==> config.mk <==
export PLATFORM = asap7
export DESIGN_NAME = bus_arbiter
export DESIGN_NICKNAME = d
export VERILOG_FILES = /design/src/rtl/bus_pkg.sv /design/src/rtl/bus_align.sv /design/src/rtl/bus_arbiter.sv
export SDC_FILE = /design/constraint.sdc
export NUM_CORES = 1
export LEC_CHECK = 0
export BUFFER_PORTS_ARGS = -buffer_cell BUFx2_ASAP7_75t_R
export CAP_MARGIN = 10
export CELL_PAD_IN_SITES_DETAIL_PLACEMENT = 0
export CELL_PAD_IN_SITES_GLOBAL_PLACEMENT = 1
export CORE_MARGIN = 1
export CORE_UTILIZATION = 39
export CORNER = BC
export CTS_BUF_LIST = BUFx8_ASAP7_75t_R
export CTS_CLUSTER_SIZE = 24
export DETAILED_ROUTE_END_ITERATION = 7
export GPL_ROUTABILITY_DRIVEN = 0
export PLACE_DENSITY = 0.81
export SLEW_MARGIN = 15
export SYNTH_ARGS = -nofsm -noshare
export SYNTH_HDL_FRONTEND = slang
export SYNTH_HIERARCHICAL = 1
export SYNTH_MINIMUM_KEEP_SIZE = 0
export SYNTH_SLANG_ARGS = --single-unit
==> constraint.sdc <==
# times in ps, capacitances in fF
create_clock -name clk -period 295 [get_ports clk]
set_input_delay 29.5 -clock clk [delete_from_list [all_inputs] [get_ports clk]]
set_output_delay 29.5 -clock clk [all_outputs]
set_load 5 [all_outputs]
==> src/rtl/bus_pkg.sv <==
// Shared encodings, FSM states and lane helpers for the word-wide bus arbiter.
package bus_pkg;

  localparam logic [1:0] SIZE_BYTE = 2'd0;
  localparam logic [1:0] SIZE_HALF = 2'd1;
  localparam logic [1:0] SIZE_WORD = 2'd2;
  localparam logic [1:0] SIZE_RSVD = 2'd3;

  typedef enum logic [1:0] {
    IDLE = 2'd0,
    BUS  = 2'd1,
    DONE = 2'd2
  } state_t;

  function automatic logic [3:0] lane_strobe(input logic [1:0] size, input logic [1:0] off);
    logic [3:0] strb;
    case (size)
      SIZE_BYTE: strb = 4'b0001 << off;
      SIZE_HALF: strb = 4'b0011 << off;
      default:   strb = 4'b1111;
    endcase
    return strb;
  endfunction

  // Rejected without touching the bus: reserved size, dual op, or unaligned half/word.
  function automatic logic req_illegal(input logic [1:0] size, input logic [1:0] off,
                                       input logic ld, input logic st);
    return (size == SIZE_RSVD) || (ld && st) ||
           ((size == SIZE_HALF) && off[0]) ||
           ((size == SIZE_WORD) && (off != 2'b00));
  endfunction

endpackage

==> src/rtl/bus_align.sv <==
// Combinational byte-lane steering: store replication and load shift/extend.
module bus_align
  import bus_pkg::*;
(
  input  logic [1:0]  off,
  input  logic [1:0]  size,
  input  logic        sign_ext,
  input  logic [31:0] store_data,
  input  logic [31:0] read_data,
  output logic [31:0] write_data,
  output logic [31:0] load_data
);

  logic        [31:0] shifted;
  logic signed [7:0]  byte_s;
  logic signed [15:0] half_s;

  assign shifted = read_data >> {off, 3'b000};
  assign byte_s  = shifted[7:0];
  assign half_s  = shifted[15:0];

  always_comb begin
    write_data = store_data;
    load_data  = shifted;
    case (size)
      SIZE_BYTE: begin
        write_data = {4{store_data[7:0]}};
        load_data  = sign_ext ? 32'(byte_s) : {24'd0, shifted[7:0]};
      end
      SIZE_HALF: begin
        write_data = {2{store_data[15:0]}};
        load_data  = sign_ext ? 32'(half_s) : {16'd0, shifted[15:0]};
      end
      default: begin
        write_data = store_data;
        load_data  = shifted;
      end
    endcase
  end

endmodule

==> src/rtl/bus_arbiter.sv <==
// Arbitrates CHANNELS requesters onto one 32-bit system bus with lane alignment,
// misalignment rejection and fixed or round-robin priority.
module bus_arbiter
  import bus_pkg::*;
#(
  parameter int CHANNELS    = 2,
  parameter int ADDR_WIDTH  = 32,
  parameter int ROUND_ROBIN = 0
) (
  input  logic                           clk,
  input  logic                           reset,
  input  logic [CHANNELS*ADDR_WIDTH-1:0] req_address,
  input  logic [CHANNELS*32-1:0]         req_store_data,
  input  logic [CHANNELS*2-1:0]          req_size,
  input  logic [CHANNELS-1:0]            req_signed,
  input  logic [CHANNELS-1:0]            req_load,
  input  logic [CHANNELS-1:0]            req_store,
  output logic [CHANNELS-1:0]            req_ready,
  output logic [CHANNELS-1:0]            req_error,
  output logic [31:0]                    req_load_data,
  output logic [ADDR_WIDTH-1:0]          bus_address,
  output logic [31:0]                    bus_write_data,
  output logic [3:0]                     bus_strobe,
  output logic                           bus_write,
  output logic                           bus_valid,
  input  logic                           bus_ready,
  input  logic [31:0]                    bus_read_data
);

  localparam int GW = (CHANNELS > 1) ? $clog2(CHANNELS) : 1;

  state_t          state, state_nxt;
  logic [GW-1:0]   rr, start, grant, sel_idx;
  logic            sel_found;
  logic [CHANNELS-1:0] req_valid, grant_oh, sel_oh;

  logic [ADDR_WIDTH-1:0] sel_addr;
  logic [31:0]           sel_sdata;
  logic [1:0]            sel_size;
  logic                  sel_signed, sel_load, sel_store, sel_bad;

  logic [1:0] lat_off, lat_size;
  logic       lat_signed, lat_load;

  logic [1:0]  al_off, al_size;
  logic        al_sign;
  logic [31:0] al_wdata, al_rdata;

  assign req_valid = req_load | req_store;
  assign start     = (ROUND_ROBIN != 0) ? rr : '0;

  // Rotating search from start; with fixed priority start is always 0.
  always_comb begin
    int idx;
    idx       = 0;
    sel_found = 1'b0;
    sel_idx   = '0;
    for (int k = 0; k < CHANNELS; k++) begin
      idx = int'(start) + k;
      if (idx >= CHANNELS) idx = idx - CHANNELS;
      if (!sel_found && req_valid[GW'(idx)]) begin
        sel_found = 1'b1;
        sel_idx   = GW'(idx);
      end
    end
  end

  always_comb begin
    for (int i = 0; i < CHANNELS; i++) begin
      grant_oh[i] = (GW'(i) == grant);
      sel_oh[i]   = (GW'(i) == sel_idx);
    end
  end

  assign sel_addr   = req_address[sel_idx*ADDR_WIDTH +: ADDR_WIDTH];
  assign sel_sdata  = req_store_data[sel_idx*32 +: 32];
  assign sel_size   = req_size[sel_idx*2 +: 2];
  assign sel_signed = req_signed[sel_idx];
  assign sel_load   = req_load[sel_idx];
  assign sel_store  = req_store[sel_idx];
  assign sel_bad    = req_illegal(sel_size, sel_addr[1:0], sel_load, sel_store);

  // The single aligner serves store replication at grant time and load formatting in BUS.
  assign al_off  = (state == IDLE) ? sel_addr[1:0] : lat_off;
  assign al_size = (state == IDLE) ? sel_size      : lat_size;
  assign al_sign = (state == IDLE) ? sel_signed    : lat_signed;

  bus_align u_align (
    .off        (al_off),
    .size       (al_size),
    .sign_ext   (al_sign),
    .store_data (sel_sdata),
    .read_data  (bus_read_data),
    .write_data (al_wdata),
    .load_data  (al_rdata)
  );

  always_ff @(posedge clk or posedge reset) begin
    if (reset) state <= IDLE;
    else       state <= state_nxt;
  end

  always_comb begin
    state_nxt = state;
    case (state)
      IDLE:    if (sel_found) state_nxt = sel_bad ? DONE : BUS;
      BUS:     if (bus_ready) state_nxt = DONE;
      DONE:    state_nxt = IDLE;
      default: state_nxt = IDLE;
    endcase
  end

  always_ff @(posedge clk or posedge reset) begin
    if (reset) begin
      rr             <= '0;
      grant          <= '0;
      lat_off        <= '0;
      lat_size       <= '0;
      lat_signed     <= 1'b0;
      lat_load       <= 1'b0;
      req_ready      <= '0;
      req_error      <= '0;
      req_load_data  <= '0;
      bus_address    <= '0;
      bus_write_data <= '0;
      bus_strobe     <= '0;
      bus_write      <= 1'b0;
      bus_valid      <= 1'b0;
    end else begin
      req_ready <= '0;
      req_error <= '0;
      case (state)
        IDLE: begin
          if (sel_found) begin
            grant      <= sel_idx;
            lat_off    <= sel_addr[1:0];
            lat_size   <= sel_size;
            lat_signed <= sel_signed;
            lat_load   <= sel_load;
            if (sel_bad) begin
              req_ready     <= sel_oh;
              req_error     <= sel_oh;
              req_load_data <= '0;
            end else begin
              bus_valid      <= 1'b1;
              bus_address    <= {sel_addr[ADDR_WIDTH-1:2], 2'b00};
              bus_write      <= sel_store;
              bus_strobe     <= lane_strobe(sel_size, sel_addr[1:0]);
              bus_write_data <= sel_store ? al_wdata : 32'd0;
            end
          end
        end
        BUS: begin
          if (bus_ready) begin
            bus_valid      <= 1'b0;
            bus_address    <= '0;
            bus_write      <= 1'b0;
            bus_strobe     <= '0;
            bus_write_data <= '0;
            req_ready      <= grant_oh;
            req_load_data  <= lat_load ? al_rdata : 32'd0;
          end
        end
        DONE: begin
          req_load_data <= '0;
          rr            <= (grant == GW'(CHANNELS - 1)) ? '0 : grant + 1'b1;
        end
        default: ;
      endcase
    end
  end

endmodule

## After elaboration in Yosys (flattened, before gate mapping)

Cells that the tools add are included.

| cells by class | value |
|---|---|
| reductions and logical operators | 16 |
| equality and inequality tests | 10 |
| multiplexer cells | 42 |
| bitwise gates (word level) | 1 |
| shift-type cells | 3 |

Operators by type and width:

| cell | number |
|---|---|
| $mux 32 | 12 |
| $pmux 32 s2 | 4 |
| $pmux 32 s3 | 1 |
| $shr 32x5->32 | 1 |
| $pmux 4 s2 | 2 |
| $mux 4 | 3 |
| $mux 1 | 11 |
| $mux 2 | 5 |
| $reduce_and 4->1 | 2 |
| $eq 2x1->1 const B | 3 |
| $eq 2x2->1 const B | 3 |
| $logic_not 2->1 | 3 |
| $ne 2x2->1 const B | 3 |
| $pmux 1 s2 | 3 |
| $pmux 2 s2 | 1 |
| $reduce_and 2->1 | 2 |
| $reduce_bool 2->1 | 2 |
| $shl 1x2->4 const A | 1 |
| $shl 2x2->4 const A | 1 |
| $logic_and 1x1->1 | 3 |
| $logic_or 1x1->1 | 3 |
| $reduce_bool 3->1 | 1 |
| $ne 2x1->1 const B | 1 |
| $or 1x1->1 | 1 |

| word-level totals | value |
|---|---|
| bits in registers | 114 |
| bits of input ports | 173 |
| output and inout port bits | 106 |
| word-level logic and storage cells | 85 |

## Depth between registers and ports, before layout

Gate-level depths: netlist (run 1).

| logic depth | value |
|---|---|
| depth in word-level cells | 8 |
| gate-level depth with buffers | 12 |
| gate-level depth less buffers | 9 |

## Modules after synthesis

The synthesis (run 1) kept the hierarchy.

Modules (own cells, without submodules):

| module | sequential area each (sq um) | instances | cells each | area an instance (sq um) |
|---|---|---|---|---|
| bus_arbiter | 41.699 | 1 | 480 | 71.690 |
| bus_align | 0.000 | 1 | 207 | 18.867 |

## Worst setup path after synthesis (run 1)

Ideal clock, no wire load.

| timing path | value |
|---|---|
| path type | register -> register |
| start | register state[1] |
| end | register req_load_data[21] |
| data required time | 280.2 ps |
| clock period less this slack | 274.0 ps |
| arrival time | 259.2 ps |
| path slack | 21.0 ps |
| stages on the path, launching flop included | 13 |
| buffers on the path | 3 |
| library setup time | 14.8 ps |
| cells stage by stage | DFFASRHQNx1 > BUFx6f > NAND2x1 > BUFx2 > NAND2x1 > OA21x2 > INVx2 > AO21x2 > AO21x1 > BUFx2 > AO221x2 > AND4x1 > AO21x1 |

| between the ends | value |
|---|---|
| longest elaborated chain between the ends | 8 |
| elaborated cells between the ends (all ways) | 20 |
| classes of those cells | eq/ne (6); shift (1); mux (9); reduce/logical (4) |

RTL lines:

| what | RTL line | text |
|---|---|---|
| from (decl) | bus_arbiter.sv:32 | `state_t state, state_nxt;` |
| from (signal assigned) | bus_arbiter.sv:100 | `else state <= state_nxt;` |
| $logic_not 2->1 (*) | bus_arbiter.sv:84 | `assign al_off = (state == IDLE) ? sel_addr[1:0] : lat_off;` |
| $mux 2 (*) | bus_arbiter.sv:84 |  |
| named net al_off[1] | bus_arbiter.sv:45 | `logic [1:0] al_off, al_size;` |
| $shr 32x5->32 (*) | bus_align.sv:18 | `assign shifted = read_data >> {off, 3'b000};` |
| $mux 32, on equally long branches | bus_align.sv:32, bus_align.sv:28 |  |
| $pmux 32 s2 (*) | bus_align.sv:25 | `case (size)` |
| named net al_rdata[21] | bus_arbiter.sv:47 | `logic [31:0] al_wdata, al_rdata;` |
| $mux 32 (*) | bus_arbiter.sv:161 | `req_load_data <= lat_load ? al_rdata : 32'd0;` |
| $mux 32 (*) | bus_arbiter.sv:154 | `if (bus_ready) begin` |
| $pmux 32 s3 (*) | bus_arbiter.sv:132 | `case (state)` |
| to (signal assigned) | bus_arbiter.sv:161 |  |
| to (decl) | bus_arbiter.sv:20 | `output logic [31:0] req_load_data,` |

The timed path passes the listed nets; every way through them passes the cells marked *. The select of a mux whose other input is x is not followed.
A chain may end at the register's enable or synchronous reset.

## Worst setup path after layout (run 1)

| timing path | value |
|---|---|
| start | register state[0] |
| end | register req_load_data[21] |

The elaborated chain is that of the path after synthesis.

==> flow_summary.toml, run 1 <==
[critical_path]
endpoint_kind = "register"
r2r-end = "req_load_data[21]"
worstSetupPathType = "reg -> reg"
reg2reg_slack_ps = 15
startpoint_type = "register"
worstPathArrival_ps = 310
required_ps = 325
reg2reg_depth = 9
path_max_fanout = 17
r2r-start = "state[0]"

[drt]
drc = 0
drtPass1Iterations = 4
wl_m3_um = 1000
m2Wirelength_um = 906
vias_per_cell = 6.62
vias = 7414
wirelength_um = 2270
antenna_left = 0
wl_per_cell_um = 2.03
wl_m4_um = 208
drt_iter0_drc = 185

[timing]
slew_violations = 0
max_freq_mhz = 3570
worst_pin_slew_ps = 164
fin_crit_sh_pct = 95.1
hold_viol = 0
fin_setup_tns_ps = 0
worst_hold_slack_ps = 7.23
timing.final.ws_setup_ps = 14.6
rsz0062_at_grt = "false"
setup_violations = 0
skew_ps = 2.57
period_needed_ps = 280
slew_headroom_pct = 48.8

[clock_network]
cts-root-buf = "BUFx8"
cts_tree = "built"
path_clk_slew_ps = 19
cts.sinks = 110
clock_path_buffers = 2
htreeDepth = 3
cts_setup_buffers = 0
clk_latency_ps = 43
cts_buffers = 9

[floorplanning]
io-pin-count = 279
chipWidth_um = 17.2
core-area_um2 = 229
die_area_um2 = 297
die_h_um = 17.2
rows = 56
initial_utilization_pct = 39.5

[final_layout]
final_common_cell = "BUFx2"
diodes = 0
final_cell_mix = "BUFx2 (236), AO21x1 (132), INVx1 (111)"
syn2layout_area_growth_pct = 28.1
fill_cells = 1298
nNetsFinal = 1176
drive_gt1_share_pct = 39.2

[yosys]
synth_simple_gate_area_share_pct = 17.1
synth-seq-cells = 110
synthXorXnorAreaFrac_pct = 0
synth_compound_area_share_pct = 25.4
synth_comb_area_leader = "compound AO/OA/AOI/OAI gates"
yosysWarnings = 33
synth.distinct_cells = 29
synth_area_per_cell_um2 = 0.132
synthAdderAreaFrac_pct = 0
seq_area_frac_synth_pct = 46.0
synth_area_um2 = 90.6
synthCells = 687

[worst_hold_path]
hold_class = "in -> reg"
hold_depth = 3
worstHoldStart = "req_address[20]"
min_to = "bus_address[20]"

[place]
io_buffers = 205
place_ws_ps = 14.8
dp_hpwl_um = 1680

[pwr]
cellLeakagePower_nw = 57.0
total_power_mw = 2.92
ir_drop_mv = 7.33
power.density_nw_per_um2 = 25200

[job]
maxCapViolations = 0

[global_routing]
grt_pass1_wl_um = 3520
grt_max_degree = 55
grt_overflow = 0
grt_usage_pct = 9.18
grt_pass1_vias = 6846

[status]
status = "complete, no violations"
## state kept, by name, indices dropped and copies added (netlist names), 2 cells and up
register / count
req_load_data: 32
bus_write_data: 32
bus_strobe: 4
lat_off: 2
lat_size: 2
bus_address: 30
state: 2
## what timing repair did
action / in CTS / in global routing
gates resized for setup: 0 / 1
endpoints found under the hold margin: 31 / 0
setup endpoints to repair: 0 / 2
hold buffers: 31 / 0
## how the worst max path moves through the flow
| stage | slack, ps | depth (start not counted) | start | endpoint |
|---|---|---|---|---|
| 6_report | 15 | 9 | state[0] | req_load_data[21] |
| 4_1_cts | 11 | 9 | state[0] | req_load_data[21] |
| 3_3_place_gp | 16 | 9 | state[0] | req_load_data[21] |
| 2_1_floorplan | 21 | 12 | state[1] | req_load_data[21] |
| 3_5_place_dp | 15 | 9 | state[0] | req_load_data[21] |
| 5_1_grt | 6 | 9 | state[0] | req_load_data[21] |
## through the flow
step                area (um^2)  util [%]  cells
floorplan                  95.5         -    799
global placement            111      48.2   1073
detailed placement          111      48.2   1073
CTS                         116      50.5   1120
global route                116      50.5   1120
finish                      116      50.5   1120
## power by group
part | switching (mW) | total [mW] | internal [mW]
logic | 0.989 | 1.71 | 0.725
clock network | 0.239 | 0.405 | 0.166
registers | 0.0676 | 0.802 | 0.734
total | 1.30 | 2.92 | 1.63
## cell usage after synthesis (all sizes together)
| cell | instances | area share [%] |
|---|---|---|
| OA21 | 15 | 1.7 |
| NOR2 | 3 | 0.35 |
| TIELO | 1 | 0.048 |
| AND3 | 46 | 4.4 |
| AO22 | 32 | 4.6 |
| NOR3 | 1 | 0.18 |
| BUF | 65 | 5.8 |
| OR3 | 1 | 0.097 |
| AO21 | 153 | 15 |
| AO32 | 2 | 0.27 |
| OAI21 | 1 | 0.13 |
| INV | 114 | 5.5 |
| AOI21 | 3 | 0.39 |
| DFFASRHQN | 110 | 46 |
| AND2 | 69 | 6.7 |
| AO221 | 18 | 2.9 |
| NAND2 | 13 | 1.3 |
| TIEHI | 1 | 0.048 |
| OR2 | 5 | 0.48 |
| OA211 | 2 | 0.26 |
| AND4 | 32 | 3.6 |
## cell families after synthesis
logic type	count (synthesis)
AO/OA/AOI/OAI	226
flip-flops	110
buffers and inverters	179
AND/OR/NAND/NOR	170
other	2
## metal layers
layer	part of all wire, %	global-route usage [%]	vias up
M1	-	-	2813
M2	40	22.2	3954
M3	44	16.5	485
M4	9.2	2.68	162
M5	6.9	4.13	0
M6	0	0	0
M7	0	0	-
## worst max-delay path, stage by stage (launching register included)
cell	delay, ps
DFFASRHQNx1	51
NAND2x2	25
NAND2x1	9
OA21x2	23
INVx2	23
AO21x2	24
AO21x1	40
AO221x2	33
AND4x1	21
AO21x1	12
## layout make-up
class,instances,area [um^2],share of cell area (%)
multi-input combinational,396,38.6,33.3
clock inverter,7,1.49,1.28
timing repair buffer,258,19.4,16.7
tap,112,3.27,2.82
sequential,110,41.7,36.0
clock buffer,9,1.57,1.36
inverter,114,5.03,4.34
tie,114,4.99,4.30
(Power assumes the default switching activity.)
==> run 2: changes to the inputs <==
BUFFER_PORTS_ARGS = unset   (was -buffer_cell BUFx2_ASAP7_75t_R)
CORE_UTILIZATION = 45   (was 39)
DONT_BUFFER_PORTS = 1   (was unset)
PLACE_DENSITY = 0.75   (was 0.81)
==> run 2 against run 1 <==
Against the previous run: hold slack worse by 5.0 ps; die area down 12%; clock power shrank 6.9%; largest cell class unchanged; highest routed layer unchanged.
==> flow_summary.toml, run 2 (synthesis results as in run 1) <==
[timing]
skew_ps = 2.60
timing.final.ws_setup_ps = 9.74
setup_violations = 0
slew_headroom_pct = 54.4
period_needed_ps = 285
fin_setup_tns_ps = 0
rsz0062_at_grt = "false"
hold_viol = 0
slew_violations = 0
fin_crit_sh_pct = 96.7
worst_pin_slew_ps = 146
max_freq_mhz = 3510

[drt]
wirelength_um = 2150
wl_per_cell_um = 2.26
drtPass1Iterations = 4
drt_iter0_drc = 169
vias_per_cell = 7.11
drc = 0
vias = 6763
m2Wirelength_um = 762
wl_m4_um = 305
antenna_left = 0
routed.top_layer = "M5"
wl_m3_um = 930

[floorplanning]
initial_utilization_pct = 45.6
rows = 52
io-pin-count = 279
die_h_um = 16.2
core-area_um2 = 199
die_area_um2 = 262
chipWidth_um = 16.2

[critical_path]
startpoint_type = "register"
critPathMaxStageDelay_ps = 53
cp_slowest_cell = "DFFASRHQNx1"
cpMostUsedCell = "NAND2x1"
worstPathArrival_ps = 315
required_ps = 324
path_max_fanout = 23
endpoint_kind = "register"
critical-path-top-delay-family = "compound AO/OA/AOI/OAI gates"
cp_num_buf_inv = 1
worstSetupPathType = "reg -> reg"
path_cells = "NAND2x1 -> BUFx3 -> NAND2x1 -> OA21x2 -> NOR2x1 -> AND2x2 -> AO32x2 -> AO221x2 -> AND4x1 -> AO21x1"

[pwr]
cellLeakagePower_nw = 48.4
ir_drop_mv = 5.31
clockPowerShare_pct = 13.7
p_switching_mw = 1.23
power.switching_fraction_pct = 44.6
pwr-share-seq_pct = 29.2
total_power_mw = 2.75
p_int_mw = 1.53
combinationalPowerShare_pct = 57.1
power.density_nw_per_um2 = 26600

[place]
io_buffers = 0
place_ws_ps = 6.14
dpl_cell_area_um2 = 95.0
dp_hpwl_um = 1560

[global_routing]
grt_overflow = 0
grt_usage_pct = 9.73
grt_max_degree = 69
grt_pass1_wl_um = 3280
grt_pass1_vias = 6198

[clock_network]
clk_latency_ps = 42
htreeDepth = 3
clock_path_buffers = 2
cts.sinks = 110
cts_tree = "built"
cts_buffers = 9
path_clk_slew_ps = 16
cts-root-buf = "BUFx8"

[final_layout]
final_cell_mix = "AO21x1 (132), INVx1 (111), DFFASRHQNx1 (110), TIEHIx1 (110), BUFx2 (79)"
drive_gt1_share_pct = 27.6
final_cell_area_um2 = 104
diodes = 0
final_common_cell = "AO21x1"
nNetsFinal = 1015
reg_top3 = "bus_write_data: 32 flops, req_load_data: 32 flops, bus_address: 30 flops"
syn2layout_area_growth_pct = 14.4

[job]
maxCapViolations = 0

[status]
status = "complete, no violations"

[worst_hold_path]
hold_class = "in -> reg"
## run 2: worst reg2reg max path: cells and delay by family, from the launching register on
family,cells,stage delay [ps]
AO/OA/AOI/OAI,4,109
flip-flops,1,53
buffers and inverters,1,24
AND/OR/NAND/NOR,5,86
## run 2: stage by stage
| step | hold WS, ps | util [%] | std cells |
|---|---|---|---|
| floorplan | 33.2 | - | 799 |
| global placement | 30.7 | 47.8 | 856 |
| detailed placement | 30.8 | 47.8 | 856 |
| CTS | 1.01 | 52.1 | 951 |
| global route | 1.00 | 52.1 | 951 |
| finish | 2.19 | 52.1 | 951 |
## run 2: final cells by class
class | count | area [um^2]
timing repair buffer | 97 | 7.51
inverter | 114 | 5.03
clock inverter | 6 | 1.04
multi-input combinational | 396 | 38.5
tie | 114 | 4.99
fill | 1062 | 95.1
tap | 104 | 3.03
clock buffer | 10 | 1.75
sequential | 110 | 41.7
## run 2: what timing repair did
action / in CTS / in global routing
endpoints found under the hold margin: 66 / 0
gates resized for setup: 0 / 1
hold buffers: 79 / 0
setup buffers: 0 / 0
setup endpoints to repair: 0 / 16
## run 2: path summary, 6_finish.rpt
path	from	to	slack [ps]	cells after the start
worst min register to register	bus_valid	bus_valid	40	1
worst max register to register	state[0]	req_load_data[29]	10	10
worst min-delay path	req_address[0]	lat_off[0]	2	2
worst max-delay path	state[0]	req_load_data[29]	10	10
max in group asynchronous	reset	bus_write_data[20]	228	5
min in group asynchronous	reset	req_load_data[7]	9	4
## run 2: layer usage
metal,vias to the layer above,GRT usage [%]
M7,-,0
M6,0,0
M5,0,4.20
M4,131,5.01
M3,527,17.5
M2,3614,21.7
M1,2491,-
## run 2: power groups by stage
stage	logic, mW	registers (mW)	clock network, mW
5_1_grt	1.64	0.812	0.397
3_3_place_gp	1.46	0.815	0
6_report	1.57	0.804	0.377
2_1_floorplan	1.39	0.812	0
4_1_cts	1.57	0.805	0.383
3_5_place_dp	1.47	0.817	0
